[config.mk]
export PLATFORM = asap7
export DESIGN_NAME = store_write_buffer
export DESIGN_NICKNAME = d
export VERILOG_FILES = /design/src/rtl/swb_pkg.sv /design/src/rtl/swb_fwd_match.sv /design/src/rtl/store_write_buffer.sv
export SDC_FILE = /design/constraint.sdc
export NUM_CORES = 1
export LEC_CHECK = 0
export BUFFER_PORTS_ARGS = -buffer_cell BUFx2_ASAP7_75t_R
export CORE_AREA = 1 1 24.8 25
export CORNER = TC
export DETAILED_ROUTE_END_ITERATION = 8
export DIE_AREA = 0 0 25.8 26
export PLACE_DENSITY_LB_ADDON = 0.25
export SLEW_MARGIN = 20
export SYNTH_ARGS = -nofsm -noshare
export SYNTH_HDL_FRONTEND = slang
export SYNTH_SLANG_ARGS = --single-unit
[constraint.sdc]
# times in ps, capacitances in fF
create_clock -name clk -period 691 [get_ports clk]
set_clock_uncertainty 20 [all_clocks]
set_input_delay 138.2 -clock clk [delete_from_list [all_inputs] [get_ports clk]]
set_output_delay 138.2 -clock clk [all_outputs]
set_load 5 [all_outputs]
[src/rtl/swb_pkg.sv]
// swb_pkg: shared defaults, entry type and pointer-width helper for the store write buffer
package swb_pkg;
    localparam int SWB_DEPTH = 4;
    localparam int SWB_AW = 32;
    localparam int SWB_DW = 32;
    typedef struct packed {
        logic [SWB_AW-1:0] addr;
        logic [SWB_DW-1:0] data;
    } swb_entry_t;
    function automatic int swb_ptr_w(input int depth);
        return depth > 1 ? $clog2(depth) : 1;
    endfunction
endpackage

[src/rtl/swb_fwd_match.sv]
// swb_fwd_match: word-address search over occupied entries, youngest match wins
module swb_fwd_match
    import swb_pkg::*;
#(
    parameter int DEPTH = SWB_DEPTH
) (
    input  swb_entry_t                      entries [DEPTH],
    input  logic [DEPTH-1:0]                valid,
    input  logic [swb_ptr_w(DEPTH)-1:0]     wr_ptr,
    input  logic [SWB_AW-1:0]               rd_addr,
    output logic                            rd_hit,
    output logic [SWB_DW-1:0]               rd_data
);
    localparam int PW = swb_ptr_w(DEPTH);
    logic [PW-1:0] idx;
    // walk oldest to youngest so the youngest match overwrites earlier ones
    always_comb begin
        rd_hit = 1'b0;
        rd_data = '0;
        idx = '0;
        for (int i = DEPTH; i >= 1; i--) begin
            idx = wr_ptr - PW'(i);
            if (valid[idx] && ((entries[idx].addr ^ rd_addr) & ~SWB_AW'(3)) == '0) begin
                rd_hit = 1'b1;
                rd_data = entries[idx].data;
            end
        end
    end
endmodule

[src/rtl/store_write_buffer.sv]
// store_write_buffer: posted-store FIFO between core write port and data memory, with load forwarding
module store_write_buffer
    import swb_pkg::*;
#(
    parameter int DEPTH = SWB_DEPTH,
    parameter int AW = SWB_AW,
    parameter int DW = SWB_DW
) (
    input  logic                        clk,
    input  logic                        reset,
    input  logic                        memwrite,
    input  logic [AW-1:0]               dataadr,
    input  logic [DW-1:0]               writedata,
    output logic                        stall,
    output logic                        mem_valid,
    output logic [AW-1:0]               mem_addr,
    output logic [DW-1:0]               mem_wdata,
    input  logic                        mem_ready,
    input  logic [AW-1:0]               rd_addr,
    output logic                        rd_hit,
    output logic [DW-1:0]               rd_data,
    output logic [$clog2(DEPTH):0]      count,
    output logic                        empty
);
    localparam int PW = swb_ptr_w(DEPTH);
    localparam int CW = $clog2(DEPTH) + 1;
    swb_entry_t mem [DEPTH];
    logic [PW-1:0] wr_ptr, rd_ptr;
    logic [DEPTH-1:0] valid;
    logic push, pop;
    assign empty = count == '0;
    assign stall = memwrite && count == CW'(DEPTH);
    assign push = memwrite && !stall;
    assign pop = mem_valid && mem_ready;
    assign mem_valid = !empty;
    assign mem_addr = mem_valid ? mem[rd_ptr].addr : '0;
    assign mem_wdata = mem_valid ? mem[rd_ptr].data : '0;
    always_ff @(posedge clk or posedge reset) begin
        if (reset) begin
            wr_ptr <= '0;
            rd_ptr <= '0;
            count <= '0;
        end else begin
            wr_ptr <= push ? wr_ptr + 1'b1 : wr_ptr;
            rd_ptr <= pop ? rd_ptr + 1'b1 : rd_ptr;
            count <= count + CW'(push) - CW'(pop);
        end
    end
    always_ff @(posedge clk) begin
        if (push) mem[wr_ptr] <= '{addr: dataadr, data: writedata};
    end
    // an entry is occupied when its distance from the head is below count
    always_comb begin
        valid = '0;
        for (int j = 0; j < DEPTH; j++)
            valid[j] = {1'b0, PW'(j) - rd_ptr} < count;
    end
    swb_fwd_match #(.DEPTH(DEPTH)) u_fwd (
        .entries(mem),
        .valid(valid),
        .wr_ptr(wr_ptr),
        .rd_addr(rd_addr),
        .rd_hit(rd_hit),
        .rd_data(rd_data)
    );
endmodule

==> metrics.txt, run 1 <==
H-tree Lvls 1; CTS tree done; CTS buffer count 17; Sw Pwr 0.00244 W; clock sink count 263; antenna fix cells 0; starting density of the core 59.6%; WL M4 1.05 mm; First DRT Iteration DRCs 756; routed wl M3 4.34 mm; global-route wire length before repair 13.0 mm; Crit path required time 533 ps; violations in the final reports setup timing; simple logic cell fraction of the synthesized area 23.4%; Sw Share 45.0%; fmax 1350 MHz; XOR/XNOR Fraction of Synth Area 4.72%; cts hold-fix bufs 0; ANT nets after route 0; Reg power frac 22.1%; Hold Crit Class input pin to asynchronous set/reset pin; Final Hold Vio Count 0; main area contributors after synthesis DFFHQNx1, OA211x2, AO21x1; crit path to rd_data[3]; synthesized flop and latch total 263; via count 27493; vias per cell 8.58; Top FF cell, synth DFFHQNx1; largest net degree at the start of global routing 139; fraction of layout cells with a size suffix above 1 38.9%; vias in the first global route 24584; number of setup violations in the final report 33; Power Dens Cells 15000 mW/mm²; die extent in x 25.8 µm; port bufs 200; R2R Path End mem[51]; chip height 26 µm; Avg Cell Area, Syn 0.114 µm²; core region area 565 µm²; Slew @ Worst Pin 250 ps; Arr. time, crit path 584 ps; startpoint types register; worst vdd ir 5.17 mV; largest family of logic cells by synthesized area compound AO/OA/AOI/OAI gates; drt first pass iters 7; worst setup path class register to primary output; Max Cap Viol 0; CP max FO 67; Fillers 3008; global route overflow 0; Synth-to-Final Area Change 7.47%; # DRC 0; Comb power frac 71.4%; Final Util 64.0%; commonest cells after routing, fill and taps aside AO21x1, OA211x2, NAND2x1; cells on worst reg2reg path 9; PnR worst setup slack -51.3 ps; setup_tns -1456 ps; yosys warns 1; root buf cell BUFx8; total die area 671 µm²; DP HPWL 5.65 mm; adder and majority gate portion of the synthesized area 0.0607%; Seq/Total Area, Yosys 23.0%; ys async rst share 2.66%; compound-gate portion of the synthesized area 38.7%; standard-cell rows 88; routability congestion estimate 0.626; area leader, netlist DFFHQNx1; fin. max-slew vios 0; unique cell type count in the Yosys netlist 43; nets 3121; period utilisation layout 107%; post-route M2 wirelength 2.87 mm; Setup crit start wr_ptr[1]; Leak 316 nW; commonest non-fill, non-tap cell in the layout AO21x1; CP Capture Type primary output; Pint 0.00298 W; minimum clock period 742 ps; worst skew pair latency 89 ps; final wirelength 8.66 mm; status finished with violations; RSZ-0062 raised after global routing yes; Syn Inst Count 2960; worst r2r src wr_ptr[0]; WL/cell 2.70 µm; Max-slew headroom 21.8%; I/O Pins 203; Mapped Area 336 µm²; Clk pwr share 6.5%; Yosys top cell area share 22.2%; clk buf depth 3; gr usage total 14.9%; clock transition time at the flip-flop clock pins of the worst setup and hold paths 16 ps; FF-to-FF setup slack 223 ps
## per-stage QoR
step / cell area [µm²] / hold slack (ps) / cells / power [W] / worst slack (ps)
2_1_floorplan: 337 / 50.2 / 2966 / 0.00447 / 64.6
3_3_place_gp: 341 / 51.9 / 3134 / 0.00484 / 22.7
6_report: 362 / 43.8 / 3205 / 0.00543 / -51.3
4_1_cts: 359 / 42.1 / 3200 / 0.00536 / -41.3
5_1_grt: 362 / 41.1 / 3205 / 0.00559 / -61.2
3_5_place_dp: 341 / 51.9 / 3134 / 0.00489 / 18.9
## cell type report
type,instances,area (µm²),share of cell area (%)
Multi-Input combinational cell,2196,226,62.6
Sequential cell,263,77.3,21.4
Timing Repair Buffer,320,36.2,10.0
Inverter,215,9.59,2.65
Clock buffer,20,5.64,1.56
Tap cell,176,5.13,1.42
Clock inverter,8,0.962,0.266
Tie cell,7,0.306,0.0847
## worst max-delay path, cell delays in order, from the launching register on
cell and delay (ps):
DFFASRHQNx1 61, BUFx6f 26, BUFx12f 25, OA211x2 60
AOI21x1 20, OA22x2 26, AND4x1 29, AND5x1 42
AND5x1 40, BUFx6f 24, BUFx6f 22, BUFx12f 18
OA21x2 25, AO21x2 18, BUFx6f 19
## synth_stat cells (10+ instances only)
cell	instances
NAND2x1	358
NOR2x1	336
INVx1	213
BUFx12f	10
BUFx6f	13
AO21x1	450
XNOR2x2	82
AOI21x1	51
OAI21x1	37
XOR2x2	17
BUFx3	30
AO221x1	38
DFFHQNx1	256
OA211x2	426
BUFx2	221
AO21x2	29
OR3x1	26
AOI22x1	11
NOR3x1	32
AND4x1	18
BUFx4f	12
OA21x2	173
AND2x2	67
## how the worst min path moves through the flow
stage	endpoint	slack, ps	depth (start not counted)
after floorplan	mem[160]	50	2
after global placement	mem[161]	52	2
after detailed placement	mem[33]	52	2
after CTS	wr_ptr[1]	42	2
after global routing	count[0]	41	2
final	count[1]	44	2
## registers in the layout, indices dropped and copies added (netlist names)
| name | cells |
|---|---|
| count | 3 |
| mem | 256 |
| rd_ptr | 2 |
| wr_ptr | 2 |
## power by group through the flow
stage	registers [W]	clock network, W	logic [W]
floorplan	0.00116	0	0.00331
global placement	0.00121	0	0.00363
detailed placement	0.00121	0	0.00368
CTS	0.00120	0.000354	0.00381
global route	0.00122	0.000367	0.00401
finish	0.00120	0.000354	0.00388
## logic make-up after synthesis
kind of cell	Yosys count
buffers and inverters	501
AO/OA/AOI/OAI	1232
flip-flops	263
other	1
XOR/XNOR	99
AND/OR/NAND/NOR	863
adder cells (fa/ha/maj)	1
## per-layer routing
layer / global-route usage [%] / vias to the layer above / part of all wire [%]
M1: - / 10395 / -
M2: 33.1 / 14787 / 33
M3: 32.2 / 2044 / 50
M4: 2.60 / 263 / 12
M5: 4.18 / 2 / 4.6
M6: 0 / 2 / 0
M7: 0.109 / - / 0.081
## what timing repair did
item,4_1_cts,5_1_grt
setup buffers,16,2
endpoints found under the setup margin,33,33
resized for setup,185,24
pin swaps,9,12
hold endpoints to repair,0,0
gates cloned,22,1
Power figures use the tool's default switching activity.
==> run 2, diff against run 1 <==
--- a/config.mk
+++ b/config.mk
@@ -10,7 +10,7 @@
 export CORNER = TC
 export DETAILED_ROUTE_END_ITERATION = 8
 export DIE_AREA = 0 0 25.8 26
-export PLACE_DENSITY_LB_ADDON = 0.25
+export PLACE_DENSITY = 0.77
 export SLEW_MARGIN = 20
 export SYNTH_ARGS = -nofsm -noshare
 export SYNTH_HDL_FRONTEND = slang
==> run 2 against run 1 <==
Against the previous run:
- the flow still finishes with violations (setup timing)
- sequential share of layout area about the same
- worst hold slack worse by 1.3 ps
- register-to-register slack worse by 42 ps
- clock power about the same
- non-clock buffer count up 5
- sequential power about the same
- global-route usage down 0.55 points
- count of clock-buffer cells in the layout up 5
- setup slack worse by 45 ps
- combinational power about the same
- fmax down 5.7%
- power up 0.61%
- critical path type unchanged
- critical endpoint is now rd_data[27]
- largest power group unchanged
==> metrics.txt, run 2 (synthesis gave the netlist of run 1 again) <==
clk buf depth 3 (unchanged); Final Util 64.2% (+0.12 points); gr usage total 14.4% (-0.55 points); minimum clock period 787 ps (+45.0 ps); core region area 565 µm² (unchanged); Reg with most FFs mem; Comb power frac 71.6% (+0.2 points); R2R Path End mem[49]; global-route wire length before repair 12.5 mm (-3.6%); clock sink count 263 (unchanged); via count 27724 (+0.84%); Max stage delay on crit path 65 ps (+4 ps); Arr. time, crit path 629 ps (+45 ps); Crit path required time 533 ps (about the same); worst vdd ir 5.23 mV (+1.1%); worst setup path class register to primary output; Max-slew headroom 12.4% (-9.4 points); Sw Share 44.8% (-0.19 points); routability congestion estimate 0.618 (-1.2%); nets 3126 (+0.16%); startpoint types register; H-tree Lvls 1 (unchanged); CP max FO 83 (+24%); DP Cell Count 3123 (-0.35%); Design Power 0.00546 W (+0.61%); final wirelength 8.85 mm (+2.1%); starting density of the core 59.6% (unchanged); final cell count without fillers 3212 (+0.22%); cells on worst reg2reg path 9 (unchanged); number of setup violations in the final report 33 (unchanged); Critical-path top delay cell DFFASRHQNx1; Largest register FFs 256 (unchanged); Reg power frac 21.9% (-0.2 points); fraction of layout cells with a size suffix above 1 38.8% (-0.090 points); crit path buf inv count 5 (-1); Max Cap Viol 0 (unchanged); pre-CTS setup slack 7.60 ps (-11.3 ps); Slew @ Worst Pin 280 ps (+30.0 ps); DP HPWL 5.56 mm (-1.6%); die extent in x 25.8 µm (unchanged); vias in the first global route 24256 (-1.3%); largest net degree at the start of global routing 194 (+40%); violations in the final reports setup timing; ANT nets after route 0 (unchanged); Sw Pwr 0.00245 W (+0.18%); vias per cell 8.63 (+0.62%); commonest non-fill, non-tap cell in the layout AO21x1; CP Capture Type primary output; chip height 26 µm (unchanged); global route overflow 0 (unchanged); port bufs 200 (unchanged); I/O Pins 203 (unchanged); status finished with violations; period utilisation layout 114% (+6.5 points); standard-cell rows 88 (unchanged); FF-to-FF setup slack 181 ps (-42 ps); fin. max-slew vios 0 (unchanged); CTS buffer count 17 (unchanged); worst r2r src wr_ptr[1]; commonest cells after routing, fill and taps aside AO21x1, OA211x2, NAND2x1; clock transition time at the flip-flop clock pins of the worst setup and hold paths 15 ps (about the same); Final Hold Vio Count 0 (unchanged); Synth-to-Final Area Change 7.67%; root buf cell BUFx8; antenna fix cells 0 (unchanged); Clk pwr share 6.5% (about the same); drt first pass iters 5 (-2); Fillers 2902 (-3.5%); total die area 671 µm² (unchanged); worst-path cell chain BUFx12 -> BUFx12f -> BUFx24 -> BUFx24 -> AND2x2 -> AO21x1 -> NOR2x1 -> AO21x1 -> NAND2x1 -> NOR3x1 -> AO221x1 -> AO21x2 -> BUFx3; Power Dens Cells 15100 mW/mm² (+0.42%); First DRT Iteration DRCs 771 (+2.0%); cts hold-fix bufs 0 (unchanged); PnR worst setup slack -96.3 ps (-45.0 ps); worst skew pair latency 89 ps (about the same); RSZ-0062 raised after global routing yes; Top Registers mem x256, count x3; Leak 317 nW (+0.22%); CTS tree done; cell family with most CP delay buffers and inverters; # DRC 0 (unchanged); Pint 0.00301 W (+0.96%); WL/cell 2.75 µm (+1.9%); Hold Crit Class input pin to asynchronous set/reset pin; fmax 1270 MHz (-5.7%)
[run 2: changes by cell type in the layout (fill, tap and decap cells not counted), sizes merged]
cell	change
CKINVDC	-1
INV	-2
BUF	+10
[run 2: how the worst max path moves through the flow]
stage          slack, ps  depth (start not counted)     endpoint        start
2_1_floorplan         65                         12  rd_data[10]  rd_addr[13]
3_3_place_gp          13                         11   rd_data[1]    wr_ptr[1]
3_5_place_dp           8                         11   rd_data[0]    wr_ptr[1]
4_1_cts              -51                         13  rd_data[26]    wr_ptr[0]
5_1_grt              -87                         13  rd_data[27]    wr_ptr[0]
6_report             -96                         13  rd_data[27]    wr_ptr[0]
[run 2: repair_timing]
| item | CTS | global route |
|---|---|---|
| resized for setup | 54 | 120 |
| pin swaps | 4 | 26 |
| setup buffers | 5 | 16 |
| gates cloned | 4 | 29 |
| endpoints found under the setup margin | 33 | 33 |
[run 2: worst register-to-register path, stage delays in order (launching register included)]
cell         delay (ps)
DFFASRHQNx1          61
BUFx6f               24
BUFx4f               24
INVx6                16
BUFx4f               36
BUFx3                66
AND3x1               64
BUFx6f               45
NOR2x1              114
AO21x1               30
[run 2: layout make-up]
type,count,area (µm²),share of cell area [%]
Sequential cell,263,77.3,21.3
Tap cell,176,5.13,1.42
Tie cell,7,0.306,0.0845
Timing Repair Buffer,325,37.3,10.3
Clock buffer,25,6.08,1.68
Inverter,215,9.64,2.66
Multi-Input combinational cell,2196,226,62.4
Clock inverter,5,0.481,0.133
[run 2: layer usage]
metal	vias up	global-route usage [%]	wire (µm)	part of all wire (%)
M4	257	3.08	1150	13
M7	-	0	0	0
M5	0	3.43	337	3.8
M2	14892	30.4	2760	31
M3	2166	32.3	4600	52
M1	10409	-	-	-
M6	0	0	0	0
[run 2: power by group through the flow]
| stage | Clock (W) | Combinational (W) | Sequential, W |
|---|---|---|---|
| 2_1_floorplan | 0 | 0.00331 | 0.00116 |
| 5_1_grt | 0.000373 | 0.00403 | 0.00121 |
| 4_1_cts | 0.000359 | 0.00372 | 0.00119 |
| 3_5_place_dp | 0 | 0.00368 | 0.00121 |
| 6_report | 0.000357 | 0.00391 | 0.00119 |
| 3_3_place_gp | 0 | 0.00363 | 0.00120 |
[run 2: stage by stage]
| stage | area (µm²) | hold slack [ps] | TNS [ps] |
|---|---|---|---|
| floorplan | 337 | 50.2 | 0 |
| global route | 362 | 37.4 | -2286 |
| finish | 362 | 42.4 | -2102 |
| detailed placement | 340 | 52.7 | 0 |
| global placement | 340 | 51.8 | 0 |
| CTS | 350 | 37.9 | -1526 |
==> run 3, diff against run 2 <==
--- a/config.mk
+++ b/config.mk
@@ -11,6 +11,7 @@
 export DETAILED_ROUTE_END_ITERATION = 8
 export DIE_AREA = 0 0 25.8 26
 export PLACE_DENSITY = 0.77
+export RECOVER_POWER = 50
 export SLEW_MARGIN = 20
 export SYNTH_ARGS = -nofsm -noshare
 export SYNTH_HDL_FRONTEND = slang
==> run 3 against run 2 <==
Against the previous run:
- the flow finishes with violations (capacitance limit, slew limit, setup timing)
- power up 0.16%
- clock power about the same
- core utilization about the same
- count of clock-buffer cells in the layout unchanged
- critical path depth unchanged
- sequential share of layout area about the same
- via count up 0.19%
- critical path type unchanged
- critical endpoint unchanged
- largest power group unchanged
==> metrics.txt, run 3 (synthesis gave the netlist of run 1 again) <==
Max Cap Viol 1 (+1); Design Power 0.00547 W (+0.16%); total die area 671 µm² (unchanged); Sw Pwr 0.00245 W (about the same); antenna fix cells 0 (unchanged); period utilisation layout 114% (+0.22 points); port bufs 200 (unchanged); startpoint types register; worst setup path class register to primary output; design area 362 µm² (about the same); gr usage total 14.4% (unchanged); core region area 565 µm² (unchanged); Power Dens Cells 15100 mW/mm² (+0.24%); First DRT Iteration DRCs 827 (+7.3%); root buf cell BUFx8; Sw Share 44.8% (-0.047 points); worst skew pair latency 89 ps (about the same); routability congestion estimate 0.618 (unchanged); WL/cell 2.76 µm (+0.19%); ANT nets after route 0 (unchanged); chip height 26 µm (unchanged); RSZ-0062 raised after global routing yes; Fillers 2907 (+0.17%); Synth-to-Final Area Change 7.59% (about the same); commonest cells after routing, fill and taps aside AO21x1, OA211x2, NAND2x1; Reg with most FFs mem; number of setup violations in the final report 33 (unchanged); I/O Pins 203 (unchanged); commonest non-fill, non-tap cell in the layout AO21x1; vias in the first global route 24256 (unchanged); FF+latch area 77.3 µm² (unchanged); CP Capture Type primary output; CTS tree done; Final Util 64.1% (about the same); largest net degree at the start of global routing 194 (unchanged); multi-input logic area 226 µm² (unchanged); CP max FO 83 (unchanged); global-route wire length before repair 12.5 mm (unchanged); Top Registers mem x256, count x3; Leak 316 nW (-0.26%); Crit path required time 533 ps (about the same); pre-CTS setup slack 7.60 ps (unchanged); worst vdd ir 5.10 mV (-2.4%); Max-slew headroom -64.0% (-76 points); Arr. time, crit path 631 ps (about the same); standard-cell rows 88 (unchanged); via count 27776 (+0.19%); CTS buffer count 17 (unchanged); vias per cell 8.65 (+0.19%); drt first pass iters 5 (unchanged); fin. max-slew vios 248 (+248); Clk pwr share 6.5% (about the same); # DRC 0 (unchanged); Final Hold Vio Count 0 (unchanged); die extent in x 25.8 µm (unchanged); placed instance area 340 µm² (unchanged); Largest register FFs 256 (unchanged); fraction of layout cells with a size suffix above 1 38.8% (unchanged); starting density of the core 59.6% (unchanged); clock transition time at the flip-flop clock pins of the worst setup and hold paths 16 ps (about the same); global route overflow 0 (unchanged); clock sink count 263 (unchanged); violations in the final reports capacitance limit, slew limit, setup timing; Comb power frac 71.6% (about the same); fmax 1270 MHz (-0.19%); nets 3126 (unchanged); H-tree Lvls 1 (unchanged); minimum clock period 789 ps (+1.49 ps); PnR worst setup slack -97.8 ps (-1.49 ps); status finished with violations; final wirelength 8.86 mm (+0.19%); Reg power frac 21.8% (about the same); setup_tns -2133 ps (-31.9 ps); Pint 0.00302 W (+0.25%); DP HPWL 5.56 mm (unchanged); cells on worst reg2reg path 8 (-1); Slew @ Worst Pin 525 ps (+245 ps); Hold Crit Class input pin to asynchronous set/reset pin; clk buf depth 3 (unchanged)
==> run 3: layout make-up <==
class	count	area share (%)
clock buffers	25	1.68
clock inverters	5	0.133
inverters	215	2.66
multi-input cells	2196	62.4
flip-flops and latches	263	21.4
well taps	176	1.42
tie cells	7	0.0846
repair buffers	325	10.2
==> run 3: worst max-delay path: stages, from the launching register on <==
cell	delay, ps
DFFASRHQNx1	65
BUFx12	39
BUFx12f	36
BUFx24	60
BUFx24	43
AND2x2	42
AO21x1	27
NOR2x1	13
AO21x1	19
NAND2x1	11
NOR3x1	15
AO221x1	28
AO21x2	23
BUFx3	24
==> run 3: power groups by stage <==
stage	sequential [W]	combinational [W]	clock, W
global route	0.00121	0.00404	0.000373
finish	0.00119	0.00392	0.000358
detailed placement	0.00121	0.00368	0
CTS	0.00119	0.00372	0.000359
global placement	0.00120	0.00363	0
floorplan	0.00116	0.00331	0
==> run 3: final timing paths <==
path / startpoint / endpoint / slack, ps
max in group asynchronous: reset / count[1] / 587
max reg2reg: wr_ptr[0] / mem[49] / 25
min: reset / rd_ptr[0] / 42
min in group clk: dataadr[19] / mem[51] / 52
min reg2reg: mem[160] / mem[160] / 53
max: wr_ptr[0] / rd_data[27] / -98
==> run 3: routing by layer <==
metal / global-route usage (%) / routed length, µm
M7: 0 / 0
M6: 0 / 0
M5: 3.43 / 334
M4: 3.08 / 1130
M3: 32.3 / 4610
M2: 30.4 / 2790
==> run 3: timing repair <==
| item | in CTS | in global routing |
|---|---|---|
| gates cloned | 4 | 29 |
| pin swaps | 4 | 26 |
| setup buffers | 5 | 16 |
| setup endpoints to repair | 33 | 33 |
| gates resized for setup | 54 | 120 |
| hold buffers | 0 | 0 |
==> run 3: through the flow <==
stage / std cells / hold slack (ps)
2_1_floorplan: 2966 / 50.2
3_3_place_gp: 3123 / 51.8
3_5_place_dp: 3123 / 52.7
4_1_cts: 3162 / 37.9
5_1_grt: 3212 / 37.4
6_report: 3212 / 42.3
